Note: the PDK is modified. The flow below ran on ASAP7 with modified .lib files, in which the cells' delays, pin capacitances and power were randomly rescaled. The results are therefore not those of the original ASAP7. The other PDK files (.lef, .gds, wire RC) are unchanged.

## src/rtl/hazard_pkg.sv

```systemverilog
// Shared types for the ID-stage hazard scoreboard: instruction kinds,
// the shadow-pipeline entry and the counter saturation value.
package hazard_pkg;

    typedef enum logic [1:0] {
        KIND_ALU  = 2'd0,
        KIND_LOAD = 2'd1,
        KIND_LINK = 2'd2,
        KIND_NONE = 2'd3
    } kind_e;

    // Entry rd is stored at a fixed width; narrower register files zero-extend.
    localparam int RD_AW_MAX = 8;

    typedef struct packed {
        logic                 valid;
        logic [RD_AW_MAX-1:0] rd;
        logic                 wren;
        kind_e                kind;
    } shadow_entry_t;

    localparam logic [63:0] CNT_SAT_ALL = 64'hFFFF_FFFF_FFFF_FFFF;

endpackage

```

## src/rtl/hazard_fwd_sel.sv

```systemverilog
// Priority matcher for one source operand: the youngest in-flight writer
// of the register selects the forwarding source.
module hazard_fwd_sel
    import hazard_pkg::*;
#(
    parameter int NUM_STAGES = 3,
    parameter int REG_AW     = 5,
    parameter int LOAD_LAT   = 1,
    parameter int SEL_W      = $clog2(NUM_STAGES + 1)
) (
    input  shadow_entry_t [NUM_STAGES-1:0] entries,
    input  logic [REG_AW-1:0]              rs,
    input  logic                           rs_used,
    output logic [SEL_W-1:0]               sel,
    output logic                           link,
    output logic                           load_hit
);

    logic [NUM_STAGES-1:0] match_s;
    logic [RD_AW_MAX-1:0]  rs_ext_s;

    assign rs_ext_s = RD_AW_MAX'(rs);

    for (genvar g = 0; g < NUM_STAGES; g++) begin : g_match
        assign match_s[g] = entries[g].valid & entries[g].wren & rs_used &
                            (entries[g].rd != {RD_AW_MAX{1'b0}}) &
                            (entries[g].rd == rs_ext_s);
    end

    // Walk oldest to youngest so the youngest match overwrites earlier ones.
    always_comb begin
        sel      = {SEL_W{1'b0}};
        link     = 1'b0;
        load_hit = 1'b0;
        for (int k = NUM_STAGES - 1; k >= 0; k--) begin
            sel      = match_s[k] ? SEL_W'(k + 1) : sel;
            link     = match_s[k] ? (entries[k].kind == KIND_LINK) : link;
            load_hit = match_s[k] ? ((entries[k].kind == KIND_LOAD) && ((k + 1) <= LOAD_LAT))
                                  : load_hit;
        end
    end

endmodule

```

## src/rtl/hazard_scoreboard.sv

```systemverilog
// Data-hazard and forwarding unit beside ID: shadow pipeline of destination
// registers, per-operand forward selects, load-use stall and event counters.
module hazard_scoreboard
    import hazard_pkg::*;
#(
    parameter int NUM_STAGES = 3,
    parameter int REG_AW     = 5,
    parameter int LOAD_LAT   = 1,
    parameter int CNT_W      = 32,
    parameter int SEL_W      = $clog2(NUM_STAGES + 1)
) (
    input  logic              clk_i,
    input  logic              rst_i,
    input  logic              id_valid_i,
    input  logic [REG_AW-1:0] id_rs1_i,
    input  logic [REG_AW-1:0] id_rs2_i,
    input  logic              id_rs1_used_i,
    input  logic              id_rs2_used_i,
    input  logic [REG_AW-1:0] id_rd_i,
    input  logic              id_rd_wren_i,
    input  logic [1:0]        id_kind_i,
    input  logic              flush_i,
    input  logic              mem_busy_i,
    output logic              stall_o,
    output logic              bubble_o,
    output logic [SEL_W-1:0]  fwd_rs1_o,
    output logic [SEL_W-1:0]  fwd_rs2_o,
    output logic              link_rs1_o,
    output logic              link_rs2_o,
    output logic [CNT_W-1:0]  stall_cnt_o,
    output logic [CNT_W-1:0]  flush_cnt_o
);

    localparam logic [CNT_W-1:0] CNT_MAX = CNT_W'(CNT_SAT_ALL);
    localparam logic [CNT_W-1:0] CNT_ONE = {{(CNT_W-1){1'b0}}, 1'b1};

    shadow_entry_t [NUM_STAGES-1:0] shadow_r;
    shadow_entry_t                  entry_in_s;
    logic [CNT_W-1:0]               stall_cnt_r;
    logic [CNT_W-1:0]               flush_cnt_r;
    logic [SEL_W-1:0]               sel1_s;
    logic [SEL_W-1:0]               sel2_s;
    logic                           load1_s;
    logic                           load2_s;
    logic                           hazard_s;

    hazard_fwd_sel #(
        .NUM_STAGES (NUM_STAGES),
        .REG_AW     (REG_AW),
        .LOAD_LAT   (LOAD_LAT),
        .SEL_W      (SEL_W)
    ) u_sel_rs1 (
        .entries  (shadow_r),
        .rs       (id_rs1_i),
        .rs_used  (id_rs1_used_i),
        .sel      (sel1_s),
        .link     (link_rs1_o),
        .load_hit (load1_s)
    );

    hazard_fwd_sel #(
        .NUM_STAGES (NUM_STAGES),
        .REG_AW     (REG_AW),
        .LOAD_LAT   (LOAD_LAT),
        .SEL_W      (SEL_W)
    ) u_sel_rs2 (
        .entries  (shadow_r),
        .rs       (id_rs2_i),
        .rs_used  (id_rs2_used_i),
        .sel      (sel2_s),
        .link     (link_rs2_o),
        .load_hit (load2_s)
    );

    // Hazard detection, pipe control and the entry that would enter stage 1.
    always_comb begin
        hazard_s         = id_valid_i & (load1_s | load2_s);
        stall_o          = hazard_s | mem_busy_i;
        bubble_o         = (hazard_s | flush_i | ~id_valid_i) & ~mem_busy_i;
        fwd_rs1_o        = hazard_s ? {SEL_W{1'b0}} : sel1_s;
        fwd_rs2_o        = hazard_s ? {SEL_W{1'b0}} : sel2_s;
        entry_in_s.valid = id_valid_i & ~hazard_s & ~flush_i;
        entry_in_s.rd    = RD_AW_MAX'(id_rd_i);
        entry_in_s.wren  = id_rd_wren_i;
        entry_in_s.kind  = kind_e'(id_kind_i);
    end

    // Shadow pipeline advance; memory wait freezes every stage.
    always_ff @(posedge clk_i) begin
        if (rst_i) begin
            shadow_r <= '0;
        end else if (mem_busy_i) begin
            shadow_r <= shadow_r;
        end else begin
            for (int k = NUM_STAGES - 1; k >= 1; k--) begin
                shadow_r[k] <= shadow_r[k-1];
            end
            shadow_r[0] <= entry_in_s;
        end
    end

    // Saturating stall/flush event counters.
    always_ff @(posedge clk_i) begin
        if (rst_i) begin
            stall_cnt_r <= {CNT_W{1'b0}};
            flush_cnt_r <= {CNT_W{1'b0}};
        end else begin
            if (hazard_s && !mem_busy_i && (stall_cnt_r != CNT_MAX)) begin
                stall_cnt_r <= stall_cnt_r + CNT_ONE;
            end else begin
                stall_cnt_r <= stall_cnt_r;
            end
            if (flush_i && (flush_cnt_r != CNT_MAX)) begin
                flush_cnt_r <= flush_cnt_r + CNT_ONE;
            end else begin
                flush_cnt_r <= flush_cnt_r;
            end
        end
    end

    assign stall_cnt_o = stall_cnt_r;
    assign flush_cnt_o = flush_cnt_r;

endmodule

```

## config.mk

```make
export PLATFORM = asap7
export DESIGN_NAME = hazard_scoreboard
export DESIGN_NICKNAME = d
export VERILOG_FILES = /design/src/rtl/hazard_pkg.sv /design/src/rtl/hazard_fwd_sel.sv /design/src/rtl/hazard_scoreboard.sv
export SDC_FILE = /design/constraint.sdc
export NUM_CORES = 1
export LEC_CHECK = 0
export ABC_AREA = 0
export BC_NLDM_LIB_FILES = /design/modified/asap7sc7p5t_AO_RVT_FF_nldm_211120.lib /design/modified/asap7sc7p5t_INVBUF_RVT_FF_nldm_220122.lib /design/modified/asap7sc7p5t_OA_RVT_FF_nldm_211120.lib /design/modified/asap7sc7p5t_SIMPLE_RVT_FF_nldm_211120.lib /design/modified/asap7sc7p5t_SEQ_RVT_FF_nldm_220123.lib
export BUFFER_PORTS_ARGS = -buffer_cell BUFx2_ASAP7_75t_R
export CAP_MARGIN = 20
export CORE_MARGIN = 1
export CORE_UTILIZATION = 60
export CORNER = BC
export CTS_CLUSTER_DIAMETER = 10
export DETAILED_ROUTE_END_ITERATION = 10
export PLACE_DENSITY = 0.85
export SLEW_MARGIN = 20
export SYNTH_ARGS = -nofsm -noshare
export SYNTH_HDL_FRONTEND = slang
export SYNTH_SLANG_ARGS = --single-unit
```

## constraint.sdc

```tcl
# times in ps, capacitances in fF
create_clock -name clk_i -period 540 [get_ports clk_i]
set_clock_uncertainty 20 [all_clocks]
set_input_delay 0 -clock clk_i [delete_from_list [all_inputs] [get_ports clk_i]]
set_output_delay 0 -clock clk_i [all_outputs]
set_load 2 [all_outputs]
```

## asap7_excerpts/config.mk

```make
# Some lines of asap7/config.mk
# A value set with ?= is a default, which the design's own settings replace.
export DONT_USE_CELLS          = *x1p*_ASAP7* *xp*_ASAP7*
export DONT_USE_CELLS          += SDF* ICG*
export MIN_ROUTING_LAYER       ?= M2
export MIN_CLK_ROUTING_LAYER   ?= M4
export MAX_ROUTING_LAYER       ?= M7
```

## asap7_excerpts/tech.lef

```lef
# Some lines of asap7/lef/asap7_tech_1x_201209.lef
LAYER M2
  TYPE ROUTING ;
  DIRECTION HORIZONTAL ;
  WIDTH 0.018 ;
  PITCH 0.045 0.036 ;
END M2
LAYER M3
  TYPE ROUTING ;
  DIRECTION VERTICAL ;
  PITCH 0.036 ;
  WIDTH 0.018 ;
END M3
LAYER M4
  TYPE ROUTING ;
  DIRECTION HORIZONTAL ;
  PITCH 0.048 ;
  WIDTH 0.024 ;
END M4
LAYER M5
  TYPE ROUTING ;
  DIRECTION VERTICAL ;
  PITCH 0.048 ;
  WIDTH 0.024 ;
END M5
LAYER M6
  TYPE ROUTING ;
  DIRECTION HORIZONTAL ;
  PITCH 0.064 ;
  WIDTH 0.032 ;
END M6
LAYER M7
  TYPE ROUTING ;
  DIRECTION VERTICAL ;
  PITCH 0.064 ;
  WIDTH 0.032 ;
  TYPE ROUTING ;
  DIRECTION VERTICAL ;
END M7
# Some lines of asap7/lef/asap7sc7p5t_28_R_1x_220121a.lef
SITE asap7sc7p5t
  CLASS CORE ;
  SIZE 0.054 BY 0.270 ;
END asap7sc7p5t
```

## asap7_excerpts/setRC.tcl

```tcl
# Some lines of asap7/setRC.tcl
# Resistance in kohm and capacitance in fF, per um of wire. Final timing uses extracted values instead.
set_layer_rc -layer M2 -resistance 4.62311E-02 -capacitance 1.84542E-01
set_layer_rc -layer M3 -resistance 3.63251E-02 -capacitance 1.53955E-01
set_layer_rc -layer M4 -resistance 2.03083E-02 -capacitance 1.89434E-01
set_layer_rc -layer M5 -resistance 1.93005E-02 -capacitance 1.71593E-01
set_layer_rc -layer M6 -resistance 1.18619E-02 -capacitance 1.76146E-01
set_layer_rc -layer M7 -resistance 1.25311E-02 -capacitance 1.47030E-01
set_wire_rc -signal -resistance 3.23151E-02 -capacitance 1.73323E-01
set_wire_rc -clock -resistance 5.13971E-02 -capacitance 1.44549E-01
```

## asap7_excerpts/modified/cells.lib

```liberty
/* modified .lib (not the original values) */
/* Excerpt of the modified library that the flow read. Cells: for some kinds of gate, the type with
   the most total area after synthesis. Some cells of the worst setup path after layout are
   included. Delay tables are given for some arcs of that path, cut to the rows and columns near its
   slews and loads. The other tables are samples, cut to their first index points. Units and nominal
   conditions, the same in each file, are given once. Other cells, attributes and tables are
   omitted. */
/* /design/modified/asap7sc7p5t_AO_RVT_FF_nldm_211120.lib (modified) */
library (asap7sc7p5t_AO_RVT_FF_nldm_211120) {
  delay_model : table_lookup;
  capacitive_load_unit (1,ff);
  leakage_power_unit : "1pW";
  time_unit : "1ps";
  voltage_unit : "1V";
  input_threshold_pct_fall : 50;
  input_threshold_pct_rise : 50;
  nom_voltage : 0.77;
  output_threshold_pct_fall : 50;
  output_threshold_pct_rise : 50;
  slew_lower_threshold_pct_fall : 10;
  slew_lower_threshold_pct_rise : 10;
  slew_upper_threshold_pct_fall : 90;
  slew_upper_threshold_pct_rise : 90;
  lu_table_template (delay_template_7x7_x1) {
    variable_1 : input_net_transition;
    variable_2 : total_output_net_capacitance;
  }
  cell (AOI211x1_ASAP7_75t_R) {
    area : 0.17496;
    leakage_power () {
      value : 69.6644;
    }
    pin (Y) {
      direction : output;
      function : "(!A1 * !B * !C) + (!A2 * !B * !C)";
      timing () {
        related_pin : "A1";
        timing_sense : negative_unate;
        timing_type : combinational;
        cell_rise (delay_template_7x7_x1) {
          index_1 ("5, 10, 20");
          index_2 ("0.72, 1.44");
          values ( \
            "11.3594, 14.6109", \
            "12.5993, 15.8657", \
            "14.429, 17.9342" \
          );
        }
      }
    }
    pin (A1) {
      direction : input;
      capacitance : 1.14471;
      rise_capacitance : 1.13387;
      fall_capacitance : 1.14471;
    }
    pin (A2) {
      direction : input;
      capacitance : 1.24625;
      rise_capacitance : 1.22648;
      fall_capacitance : 1.24625;
    }
    pin (B) {
      direction : input;
      capacitance : 1.21884;
      rise_capacitance : 1.19845;
      fall_capacitance : 1.21884;
    }
    pin (C) {
      direction : input;
      capacitance : 1.3246;
      rise_capacitance : 1.3246;
      fall_capacitance : 1.32254;
    }
  }
}
/* /design/modified/asap7sc7p5t_INVBUF_RVT_FF_nldm_220122.lib (modified) */
library (asap7sc7p5t_INVBUF_RVT_FF_nldm_211120) {
  lu_table_template (delay_template_7x7_x1) {
    variable_1 : input_net_transition;
    variable_2 : total_output_net_capacitance;
  }
  power_lut_template (power_template_7x7_x1) {
    variable_1 : input_transition_time;
    variable_2 : total_output_net_capacitance;
  }
  cell (BUFx2_ASAP7_75t_R) {
    area : 0.0729;
    leakage_power () {
      value : 66.9735;
    }
    pin (Y) {
      direction : output;
      function : "A";
      timing () {
        related_pin : "A";
        timing_sense : positive_unate;
        timing_type : combinational;
        cell_rise (delay_template_7x7_x1) {
          index_1 ("5, 10, 20");
          index_2 ("1.44, 2.88");
          values ( \
            "16.6829, 19.6895", \
            "18.6875, 21.6865", \
            "22.24, 25.2203" \
          );
        }
      }
    }
    pin (A) {
      direction : input;
      capacitance : 0.565501;
      rise_capacitance : 0.565501;
      fall_capacitance : 0.565172;
    }
  }
  cell (INVx1_ASAP7_75t_R) {
    area : 0.04374;
    leakage_power () {
      value : 36.204;
    }
    pin (Y) {
      direction : output;
      function : "!A";
      timing () {
        related_pin : "A";
        timing_sense : negative_unate;
        timing_type : combinational;
        cell_rise (delay_template_7x7_x1) {
          index_1 ("5, 10, 20");
          index_2 ("0.72, 1.44, 2.88");
          values ( \
            "6.48656, 8.95298, 13.7826", \
            "8.33247, 11.0532, 15.8611", \
            "10.9448, 14.5588, 20.2536" \
          );
        }
      }
      internal_power () {
        related_pin : "A";
        rise_power (power_template_7x7_x1) {
          index_1 ("5, 10");
          index_2 ("0.72, 1.44, 2.88");
          values ( \
            "0.165481, 0.17043, 0.174491", \
            "0.15933, 0.162308, 0.165323" \
          );
        }
      }
    }
    pin (A) {
      direction : input;
      capacitance : 0.786273;
      rise_capacitance : 0.78623;
      fall_capacitance : 0.786273;
    }
  }
}
/* /design/modified/asap7sc7p5t_OA_RVT_FF_nldm_211120.lib (modified) */
library (asap7sc7p5t_OA_RVT_FF_nldm_211120) {
  lu_table_template (delay_template_7x7_x1) {
    variable_1 : input_net_transition;
    variable_2 : total_output_net_capacitance;
  }
  power_lut_template (power_template_7x7_x1) {
    variable_1 : input_transition_time;
    variable_2 : total_output_net_capacitance;
  }
  cell (OA211x2_ASAP7_75t_R) {
    area : 0.11664;
    leakage_power () {
      value : 98.883;
    }
    pin (Y) {
      direction : output;
      function : "(A1 * B * C) + (A2 * B * C)";
      timing () {
        related_pin : "A1";
        timing_sense : positive_unate;
        timing_type : combinational;
        cell_rise (delay_template_7x7_x1) {
          index_1 ("5, 10, 20");
          index_2 ("1.44, 2.88, 5.76");
          values ( \
            "20.1334, 23.1332, 28.0879", \
            "21.6098, 24.5102, 29.4887", \
            "24.4526, 27.4233, 32.3831" \
          );
        }
      }
      internal_power () {
        related_pin : "C";
        when : "(!A1 * A2 * B)";
        rise_power (power_template_7x7_x1) {
          index_1 ("5, 10");
          index_2 ("1.44, 2.88");
          values ( \
            "0.353132, 0.362363", \
            "0.349857, 0.358776" \
          );
        }
      }
    }
    pin (A1) {
      direction : input;
      capacitance : 0.638576;
      rise_capacitance : 0.633234;
      fall_capacitance : 0.638576;
    }
    pin (A2) {
      direction : input;
      capacitance : 0.673094;
      rise_capacitance : 0.672679;
      fall_capacitance : 0.673094;
    }
    pin (B) {
      direction : input;
      capacitance : 0.51568;
      rise_capacitance : 0.51568;
      fall_capacitance : 0.507743;
    }
    pin (C) {
      direction : input;
      capacitance : 0.527768;
      rise_capacitance : 0.527768;
      fall_capacitance : 0.518188;
    }
  }
}
/* /design/modified/asap7sc7p5t_SIMPLE_RVT_FF_nldm_211120.lib (modified) */
library (asap7sc7p5t_SIMPLE_RVT_FF_nldm_250407) {
  lu_table_template (delay_template_7x7) {
    variable_1 : input_net_transition;
    variable_2 : total_output_net_capacitance;
  }
  cell (AND3x1_ASAP7_75t_R) {
    area : 0.08748;
    cell_leakage_power : 55.4548;
    leakage_power () {
      value : 55.4548;
    }
    pin (Y) {
      direction : output;
      function : "(A * B * C)";
    }
    pin (A) {
      direction : input;
      capacitance : 0.77092;
      rise_capacitance : 0.769858;
      fall_capacitance : 0.77092;
    }
    pin (B) {
      direction : input;
      capacitance : 0.722687;
      rise_capacitance : 0.722687;
      fall_capacitance : 0.709506;
    }
    pin (C) {
      direction : input;
      capacitance : 0.761592;
      rise_capacitance : 0.761592;
      fall_capacitance : 0.747504;
    }
  }
  cell (AND3x2_ASAP7_75t_R) {
    area : 0.10206;
    pin (Y) {
      direction : output;
      function : "(A * B * C)";
      timing () {
        related_pin : "B";
        timing_sense : positive_unate;
        timing_type : combinational;
        cell_rise (delay_template_7x7) {
          index_1 ("10, 20");
          index_2 ("1.44, 2.88");
          values ( \
            "20.8173, 23.6589", \
            "22.7583, 25.5994" \
          );
        }
      }
    }
    pin (A) {
      direction : input;
      capacitance : 0.771869;
      rise_capacitance : 0.770853;
      fall_capacitance : 0.771869;
    }
    pin (B) {
      direction : input;
      capacitance : 0.722555;
      rise_capacitance : 0.722555;
      fall_capacitance : 0.709593;
    }
    pin (C) {
      direction : input;
      capacitance : 0.761711;
      rise_capacitance : 0.761711;
      fall_capacitance : 0.747738;
    }
  }
  cell (NAND2x1_ASAP7_75t_R) {
    area : 0.08748;
    cell_leakage_power : 71.5623;
    leakage_power () {
      value : 71.5623;
    }
    pin (Y) {
      direction : output;
      function : "(!A) + (!B)";
    }
    pin (A) {
      direction : input;
      capacitance : 1.19767;
      rise_capacitance : 1.19767;
      fall_capacitance : 1.16029;
    }
    pin (B) {
      direction : input;
      capacitance : 1.19941;
      rise_capacitance : 1.19762;
      fall_capacitance : 1.19941;
    }
  }
  cell (NAND3x2_ASAP7_75t_R) {
    area : 0.2916;
    pin (Y) {
      direction : output;
      function : "(!A) + (!B) + (!C)";
      timing () {
        related_pin : "C";
        timing_sense : negative_unate;
        timing_type : combinational;
        cell_rise (delay_template_7x7) {
          index_1 ("20, 40");
          index_2 ("23.04, 46.08");
          values ( \
            "79.1873, 132.64", \
            "91.3686, 144.857" \
          );
        }
      }
    }
    pin (A) {
      direction : input;
      capacitance : 3.20912;
      rise_capacitance : 3.19787;
      fall_capacitance : 3.20912;
    }
    pin (B) {
      direction : input;
      capacitance : 3.13124;
      rise_capacitance : 3.13124;
      fall_capacitance : 3.0316;
    }
    pin (C) {
      direction : input;
      capacitance : 2.9052;
      rise_capacitance : 2.9052;
      fall_capacitance : 2.79723;
    }
  }
  cell (NOR2x1_ASAP7_75t_R) {
    area : 0.08748;
    cell_leakage_power : 56.8824;
    leakage_power () {
      value : 56.8824;
    }
    pin (Y) {
      direction : output;
      function : "(!A * !B)";
      timing () {
        related_pin : "A";
        timing_sense : negative_unate;
        timing_type : combinational;
        cell_rise (delay_template_7x7) {
          index_1 ("5, 10, 20");
          index_2 ("0.72, 1.44, 2.88");
          values ( \
            "6.38392, 8.16131, 11.6376", \
            "7.53061, 9.36473, 12.8585", \
            "9.00791, 11.1947, 15.0768" \
          );
        }
      }
    }
    pin (A) {
      direction : input;
      capacitance : 1.50343;
      rise_capacitance : 1.4528;
      fall_capacitance : 1.50343;
    }
    pin (B) {
      direction : input;
      capacitance : 1.52378;
      rise_capacitance : 1.52378;
      fall_capacitance : 1.52108;
    }
  }
  cell (OR3x2_ASAP7_75t_R) {
    area : 0.10206;
    pin (Y) {
      direction : output;
      function : "(A) + (B) + (C)";
      timing () {
        related_pin : "B";
        timing_sense : positive_unate;
        timing_type : combinational;
        cell_fall (delay_template_7x7) {
          index_1 ("20, 40");
          index_2 ("2.88, 5.76");
          values ( \
            "37.0502, 42.8613", \
            "42.2453, 48.1253" \
          );
        }
      }
    }
    pin (A) {
      direction : input;
      capacitance : 0.857488;
      rise_capacitance : 0.857488;
      fall_capacitance : 0.856132;
    }
    pin (B) {
      direction : input;
      capacitance : 0.803206;
      rise_capacitance : 0.787693;
      fall_capacitance : 0.803206;
    }
    pin (C) {
      direction : input;
      capacitance : 0.842864;
      rise_capacitance : 0.825782;
      fall_capacitance : 0.842864;
    }
  }
  cell (OR4x1_ASAP7_75t_R) {
    area : 0.10206;
    cell_leakage_power : 98.3377;
    leakage_power () {
      value : 98.3377;
    }
    pin (Y) {
      direction : output;
      function : "(A) + (B) + (C) + (D)";
    }
    pin (A) {
      direction : input;
      capacitance : 0.860578;
      rise_capacitance : 0.860578;
      fall_capacitance : 0.858548;
    }
    pin (B) {
      direction : input;
      capacitance : 0.803875;
      rise_capacitance : 0.788809;
      fall_capacitance : 0.803875;
    }
    pin (C) {
      direction : input;
      capacitance : 0.802158;
      rise_capacitance : 0.785562;
      fall_capacitance : 0.802158;
    }
    pin (D) {
      direction : input;
      capacitance : 0.82588;
      rise_capacitance : 0.807838;
      fall_capacitance : 0.82588;
    }
  }
  cell (OR4x2_ASAP7_75t_R) {
    area : 0.11664;
    pin (Y) {
      direction : output;
      function : "(A) + (B) + (C) + (D)";
      timing () {
        related_pin : "A";
        timing_sense : positive_unate;
        timing_type : combinational;
        cell_fall (delay_template_7x7) {
          index_1 ("20, 40, 80, 160");
          index_2 ("1.44, 2.88, 5.76");
          values ( \
            "38.812, 42.8316, 49.2865", \
            "45.7328, 49.7604, 56.1679", \
            "56.5774, 60.6883, 67.2013", \
            "72.956, 77.1842, 83.8402" \
          );
        }
      }
      timing () {
        related_pin : "D";
        timing_sense : positive_unate;
        timing_type : combinational;
        cell_rise (delay_template_7x7) {
          index_1 ("40, 80, 160");
          index_2 ("1.44, 2.88");
          values ( \
            "26.1124, 28.9878", \
            "32.3249, 35.2953", \
            "39.5304, 42.7655" \
          );
        }
      }
    }
    pin (A) {
      direction : input;
      capacitance : 0.860608;
      rise_capacitance : 0.860608;
      fall_capacitance : 0.859105;
    }
    pin (B) {
      direction : input;
      capacitance : 0.804301;
      rise_capacitance : 0.788978;
      fall_capacitance : 0.804301;
    }
    pin (C) {
      direction : input;
      capacitance : 0.801305;
      rise_capacitance : 0.785328;
      fall_capacitance : 0.801305;
    }
    pin (D) {
      direction : input;
      capacitance : 0.824927;
      rise_capacitance : 0.806977;
      fall_capacitance : 0.824927;
    }
  }
  cell (XNOR2x2_ASAP7_75t_R) {
    area : 0.16038;
    cell_leakage_power : 209.936;
    leakage_power () {
      value : 209.936;
    }
    pin (Y) {
      direction : output;
      function : "(A * B) + (!A * !B)";
      timing () {
        related_pin : "A";
        timing_sense : non_unate;
        timing_type : combinational;
        cell_rise (delay_template_7x7) {
          index_1 ("5, 10, 20");
          index_2 ("1.44, 2.88, 5.76");
          values ( \
            "19.9059, 22.0826, 25.9906", \
            "21.0151, 23.197, 27.101", \
            "22.9564, 25.1355, 29.0496" \
          );
        }
      }
    }
    pin (A) {
      direction : input;
      capacitance : 1.3528;
      rise_capacitance : 1.34479;
      fall_capacitance : 1.3528;
    }
    pin (B) {
      direction : input;
      capacitance : 1.26792;
      rise_capacitance : 1.26792;
      fall_capacitance : 1.14777;
    }
  }
}
/* /design/modified/asap7sc7p5t_SEQ_RVT_FF_nldm_220123.lib (modified) */
library (asap7sc7p5t_SEQ_RVT_FF_nldm_220123) {
  lu_table_template (delay_template_7x7) {
    variable_1 : input_net_transition;
    variable_2 : total_output_net_capacitance;
  }
  power_lut_template (passive_power_template_7x1) {
    variable_1 : input_transition_time;
  }
  cell (DFFHQNx1_ASAP7_75t_R) {
    area : 0.2916;
    leakage_power () {
      value : 203.442;
    }
    pin (QN) {
      direction : output;
      function : "IQN";
      timing () {
        related_pin : "CLK";
        timing_sense : non_unate;
        timing_type : rising_edge;
        cell_fall (delay_template_7x7) {
          index_1 ("20, 40");
          index_2 ("2.88, 5.76");
          values ( \
            "63.2108, 75.4402", \
            "68.6202, 80.8494" \
          );
        }
      }
    }
    pin (CLK) {
      direction : input;
      capacitance : 0.579431;
      rise_capacitance : 0.574368;
      fall_capacitance : 0.579431;
      internal_power () {
        when : "(!D * !QN)";
        fall_power (passive_power_template_7x1) {
          index_1 ("5, 10");
          values ( \
            "0.766435, 0.760248" \
          );
        }
      }
    }
    pin (D) {
      direction : input;
      capacitance : 0.689698;
      rise_capacitance : 0.689698;
      fall_capacitance : 0.687374;
    }
    ff (IQN,IQNN) {
      clocked_on : "CLK";
      next_state : "!D";
    }
  }
}
```

# results with the modified .lib
## After elaboration in Yosys (flattened, before gate mapping)

Cells that the tools add are included.

- Register bits after elaboration: 91
- Input bits: 25
- Word-level logic and storage cells: 84

- Add/sub/neg operators: 2
- Eq/ne operators: 12
- Muxes and demuxes: 16
- Bitwise logic cells: 33
- Reductions and logical operators: 7

Operators with widths:

| kind | number |
|---|---|
| adder 32 x 1 -> 32 bit, second input constant | 2 |
| inequality test 32 bit, second input constant | 2 |
| == test 5 bit | 6 |
| bitwise AND 1 bit | 25 |
| nonzero test 8 bit | 3 |
| 2-to-1 mux 2 bit | 8 |
| 2-to-1 mux 1 bit | 8 |
| == test 2 bit, second input constant | 3 |
| inverter 1 bit | 4 |
| OR 1 bit | 4 |
| logical AND 1 bit | 3 |
| == test 2 x 1 -> 1 bit, second input constant | 1 |
| zero test 1 bit | 1 |

## Logic depth before layout (Yosys ltp)

- Depth in word-level cells: 10
- Gate-level depth with buffers: 8

## Hierarchy

A second synthesis with hierarchy kept.

- Cell total of the unflattened synthesis: 654
- Area, all modules: 79.067 µm²

Modules (own cells, without submodules):

| module | times used | cells an instance | area an instance (µm²) | sequential area each (µm²) |
|---|---|---|---|---|
| hazard_scoreboard | 1 | 544 | 68.132 | 26.536 |
| hazard_fwd_sel | 2 | 55 | 5.468 | 0.000 |

## Worst setup path before layout

OpenSTA, ideal clock, no wires.

- Path kind: register -> register
- Start: reg stall_cnt_r[0] (netlist: stall_cnt_o[0])
- End: reg stall_cnt_r[11] (netlist: stall_cnt_o[11])
- Setup time: 21.0 ps
- Arrival: 322.9 ps
- Path slack: 176.1 ps
- Stages on the path, launching flop included: 9
- Buffers on the path: 2
- Path through: DFFHQNx1 > OR4x1 > BUFx4f > OR4x2 > OR3x2 > NAND3x2 > BUFx12f > OR4x2 > AND3x2

- Longest elaborated chain between the ends: 2

RTL lines:

| item | RTL line | source |
|---|---|---|
| start, declared | hazard_scoreboard.sv:39 | `logic [CNT_W-1:0] stall_cnt_r;` |
| start signal, assigned | hazard_scoreboard.sv:105 | `stall_cnt_r <= {CNT_W{1'b0}};` |
| start signal, assigned | hazard_scoreboard.sv:109 | `stall_cnt_r <= stall_cnt_r + CNT_ONE;` |
| start signal, assigned | hazard_scoreboard.sv:111 | `stall_cnt_r <= stall_cnt_r;` |
| branches (longest 2 deep; another with adder 32 x 1 -> 32 bit) | -- |  |

Several ways; the timed one is not identified.
A chain may end at the register's enable or synchronous reset.

## Worst setup path in the final report

Same ends and word-level chain as after synthesis.

## Cells and area after synthesis, for the excerpt's cell types

Instances and area:

| library cell | number | area of all instances (µm²) |
|---|---|---|
| DFFHQNx1 | 91 | 26.536 |
| OA211x2 | 43 | 5.016 |
| INVx1 | 91 | 3.980 |
| XNOR2x2 | 22 | 3.528 |
| NAND2x1 | 39 | 3.412 |
| OR4x1 | 30 | 3.062 |
| BUFx2 | 32 | 2.333 |
| AND3x1 | 23 | 2.012 |
| NOR2x1 | 23 | 2.012 |
| AOI211x1 | 8 | 1.400 |
| NAND3x2 | 2 | 0.583 |
| OR4x2 | 3 | 0.350 |
| AND3x2 | 2 | 0.204 |
| OR3x2 | 1 | 0.102 |
| other types (21) | 189 | 20.762 |
| all cells | 599 | 75.291 |

## Worst setup path after layout, arc by arc

Extracted parasitics: loads include the wires, and delays are computed at the effective capacitance, not at the whole load.

- Path kind: register -> register
- Clock arrival at the launching flip-flop: 64.4 ps

Arc by arc:

| library cell | arc | edges | input wire delay (ps) | input transition (ps) | load capacitance (fF) | cell delay (ps) | output arrival (ps) |
|---|---|---|---|---|---|---|---|
| DFFHQNx1 | CLK->QN | rise->fall | 0.0 | 27.6 | 4.97 | 74.0 | 138.4 |
| OR4x1 | A->Y | fall->fall | 0.2 | 49.8 | 9.72 | 70.2 | 208.8 |
| OR4x2 | A->Y | fall->fall | 1.5 | 70.4 | 5.56 | 63.9 | 274.1 |
| OR3x2 | B->Y | fall->fall | 0.4 | 29.9 | 4.50 | 42.7 | 317.3 |
| NAND3x2 | C->Y | fall->rise | 0.4 | 24.4 | 23.49 | 81.2 | 398.9 |
| OR4x2 | D->Y | rise->rise | 3.7 | 148.1 | 2.30 | 40.3 | 442.8 |
| AND3x2 | B->Y | rise->rise | 0.1 | 15.8 | 0.81 | 20.7 | 463.7 |

- Arrival: 463.7 ps
- Data required time: 575.6 ps
- Path slack: 111.9 ps

# results with the modified .lib
==> results.sh <==
export IMPL_hp_class="in2reg"
export IMPL_cts_htree_levels=3
export IMPL_drv_cap=0
export IMPL_area_delta_synth_final_pct=15.53
export IMPL_cp_required_ps=576
export IMPL_holdPathEnd="shadow_r[4]$_SDFFE_PP0N_"
export IMPL_async_reset_ff_frac=0
export IMPL_vias=5802
export IMPL_fp_dieH_microns=13.20
export IMPL_root_buffer="BUFx4"
export IMPL_synth_distinct_cells=35
export IMPL_p_leak_nw=62.59
export IMPL_drive_above_1_share=0.4168
export IMPL_cts_sinks=91
export IMPL_dp_cells=740
export IMPL_clockBufferDepth=2
export IMPL_cp_buffers_inverters=0
export IMPL_postCtsSetupBuffers=0
export IMPL_critPathTopFamily="simple AND/OR/NAND/NOR gates"
export IMPL_drtPass1Iterations=4
export IMPL_worst_slew_pin_slew_ps=178.4
export IMPL_crit_top_cell="OR4x2"
export IMPL_critical_path_class="reg2reg"
export IMPL_cts_tree="built"
export IMPL_grt_pass1_wl_mm=2.488
export IMPL_yosysSeqAreaShare=0.3524
export IMPL_via_per_inst=7.172
export IMPL_gr_usage_m4=0.03096
export IMPL_stdcell_count=809
export IMPL_clkTransAtPathRegs_ps=28
export IMPL_rsz0062_at_grt="false"
export IMPL_routed_wl_mm=1.523
export IMPL_start_util=0.6114
export IMPL_ir_drop_uv=3717
export IMPL_use_m3=0.2246
export IMPL_ys_ff_latch=91
export IMPL_synth_cells=599
export IMPL_fmax_mhz=2336
export IMPL_diodes=0
export IMPL_period_minus_slack_ps=428.1
export IMPL_dieWidth_microns=13.20
export IMPL_syn_area_sq_um=75.29
export IMPL_syn_nets=624
export IMPL_p_per_area_mw_per_mm2=5750
export IMPL_cp_arrival_ps=464
export IMPL_detail_route_antenna_nets=0
export IMPL_worst_r2r_setup_slack_ps=112
export IMPL_grt_max_degree=57
export IMPL_dpl_hpwl_mm=1.103
export IMPL_holdPathStages=6
export IMPL_core_sq_um=123.1
export IMPL_n_fill_cell=631
export IMPL_crit_fanout=22
export IMPL_setup_viol=0
export IMPL_grt_usage=0.1072
export IMPL_syn_mean_instance_area_sq_um=0.1257
export IMPL_critPathMaxStageDelay_ps=81
export IMPL_finalCritPeriodShare=0.7928
export IMPL_slew_violations=0
export IMPL_yosysWarnings=1
export IMPL_r2r_end="stall_cnt_o[11]$_SDFFE_PP0P_"
export IMPL_nets=747
export IMPL_start_kind="register"
export IMPL_row_count=41
export IMPL_finalHoldViolations=0
export IMPL_die_area_sq_um=174.3
export IMPL_reg2reg_from="stall_cnt_o[0]$_SDFFE_PP0P_"
export IMPL_power_uw=500.2
export IMPL_port_buffers=96
export IMPL_routabilityCongestion=0.5919
export IMPL_pin_count=97
export IMPL_setup_worst_path_end_class="register"
export IMPL_insertion_delay_ps=66
export IMPL_max_slew_margin=0.4424
export IMPL_r2r_cells=6
export IMPL_cts_made_buffers=9
export IMPL_hp_start="id_rd_i[1]"
export IMPL_ys_flop_type="DFFHQNx1"
export IMPL_fin_tns_setup_ps=0
export IMPL_crit_chain="OR4x1 > OR4x2 > OR3x2 > NAND3x2 > OR4x2 > AND3x2"
export IMPL_drt_iter0_drc=58
export IMPL_grt_pass1_vias=5436
export IMPL_use_m2=0.2320
export IMPL_crit_slowest_cell="NAND3x2"
export IMPL_grt_overflow_total=0
export IMPL_top_usage_layer="M2"
export IMPL_remaining_drc_errors=0
export IMPL_outcome="completed"
export IMPL_routedWlPerCell_microns=1.883
what timing repair did:
action | 4_1_cts | 5_1_grt
resized for setup | 0 | 0
hold buffers | 52 | 1
endpoints found under the hold margin | 53 | 1
cell families after synthesis:
kind of cell	share of synthesized area
AND/OR/NAND/NOR	0.2971
XOR/XNOR	0.07668
AO/OA/AOI/OAI	0.1760
flip-flops	0.3524
buffers and inverters	0.09779
metrics by stage:
step / area [sq um] / hold slack [ps] / setup WS, ps / utilization
CTS: 86.91 / 1.084 / 114.0 / 0.7058
floorplan: 75.29 / -11.57 / 176.1 / -
detailed placement: 81.58 / 3.717 / 112.7 / 0.6624
global route: 86.98 / 1.372 / 101.9 / 0.7064
finish: 86.98 / 3.116 / 111.9 / 0.7064
global placement: 81.58 / 3.500 / 119.3 / 0.6624
cell usage after synthesis (2+ instances only):
cell,count,share of area
AND2x2,14,0.016
AND3x1,23,0.027
AND3x2,2,0.0027
AND4x1,9,0.012
AND5x1,6,0.0093
AO21x1,15,0.017
AO22x1,2,0.0035
AOI211x1,8,0.019
AOI21x1,7,0.011
BUFx2,32,0.031
BUFx3,3,0.0035
BUFx4f,2,0.0031
BUFx6f,2,0.0039
DFFHQNx1,91,0.35
INVx1,91,0.053
NAND2x1,39,0.045
NAND3x2,2,0.0077
NOR2x1,23,0.027
NOR3x1,10,0.021
OA211x2,43,0.067
OA21x2,13,0.018
OAI21x1,23,0.036
OR2x2,18,0.021
OR3x1,31,0.036
OR4x1,30,0.041
OR4x2,3,0.0046
OR5x1,15,0.023
XNOR2x2,22,0.047
XOR2x2,14,0.030
flip-flops by register name (all words and copies together), names as in the netlist:
register / flops
flush_cnt_o: 32
shadow_r: 27
stall_cnt_o: 32
layout by cell type (no fill, tap or decap), types with 7 or more instances in the layout:
| cell | synthesis | final |
|---|---|---|
| BUFx2 | 32 | 149 |
| DFFHQNx1 | 91 | 91 |
| INVx1 | 91 | 90 |
| OA211x2 | 43 | 43 |
| NAND2x1 | 39 | 39 |
| OR3x1 | 31 | 31 |
| OR4x1 | 30 | 30 |
| NOR2x1 | 23 | 23 |
| AND3x1 | 23 | 23 |
| OAI21x1 | 23 | 23 |
| XNOR2x2 | 22 | 22 |
| OR2x2 | 18 | 18 |
| OR5x1 | 15 | 15 |
| AO21x1 | 15 | 15 |
| XOR2x2 | 14 | 14 |
| AND2x2 | 14 | 14 |
| OA21x2 | 13 | 13 |
| BUFx4 | 0 | 11 |
| NOR3x1 | 10 | 10 |
| AND4x1 | 9 | 9 |
| AOI211x1 | 8 | 8 |
| AOI21x1 | 7 | 7 |
worst min-delay path, cell delays in order:
cell,delay [ps]
BUFx2,13
BUFx2,16
BUFx2,16
OR2x2,18
BUFx2,16
OA211x2,26
layout make-up:
| cell class | count | area, sq um | area share |
|---|---|---|---|
| clock buffers | 12 | 1.239 | 0.01425 |
| clock inverters | 4 | 0.3062 | 0.003520 |
| inverters | 91 | 3.995 | 0.04593 |
| multi-input cells | 377 | 41.39 | 0.4759 |
| flip-flops and latches | 91 | 26.54 | 0.3051 |
| well taps | 82 | 2.391 | 0.02749 |
| repair buffers | 152 | 11.12 | 0.1279 |
layer usage:
metal / wire length [microns] / vias to the layer above
M7: 0 / -
M6: 0 / 0
M5: 52 / 0
M4: 149 / 71
M3: 772 / 380
M2: 548 / 3049
M1: - / 2302
where the power goes:
part / switching [mW] / internal, mW / total [mW]
Combinational: 0.0312 / 0.0441 / 0.0754
Sequential: 0.00913 / 0.271 / 0.280
Clock: 0.0936 / 0.0508 / 0.144
worst max-delay path by stage:
stage | start | end | slack (ps) | depth (start not counted)
after floorplan | stall_cnt_o[0]$_SDFFE_PP0P_ | stall_cnt_o[11]$_SDFFE_PP0P_ | 176 | 8
after global placement | stall_cnt_o[0]$_SDFFE_PP0P_ | stall_cnt_o[11]$_SDFFE_PP0P_ | 119 | 6
after detailed placement | stall_cnt_o[0]$_SDFFE_PP0P_ | stall_cnt_o[11]$_SDFFE_PP0P_ | 113 | 6
after CTS | stall_cnt_o[0]$_SDFFE_PP0P_ | stall_cnt_o[11]$_SDFFE_PP0P_ | 114 | 6
after global routing | stall_cnt_o[0]$_SDFFE_PP0P_ | stall_cnt_o[11]$_SDFFE_PP0P_ | 102 | 6
final | stall_cnt_o[0]$_SDFFE_PP0P_ | stall_cnt_o[11]$_SDFFE_PP0P_ | 112 | 6
Power figures use the tool's default switching activity.
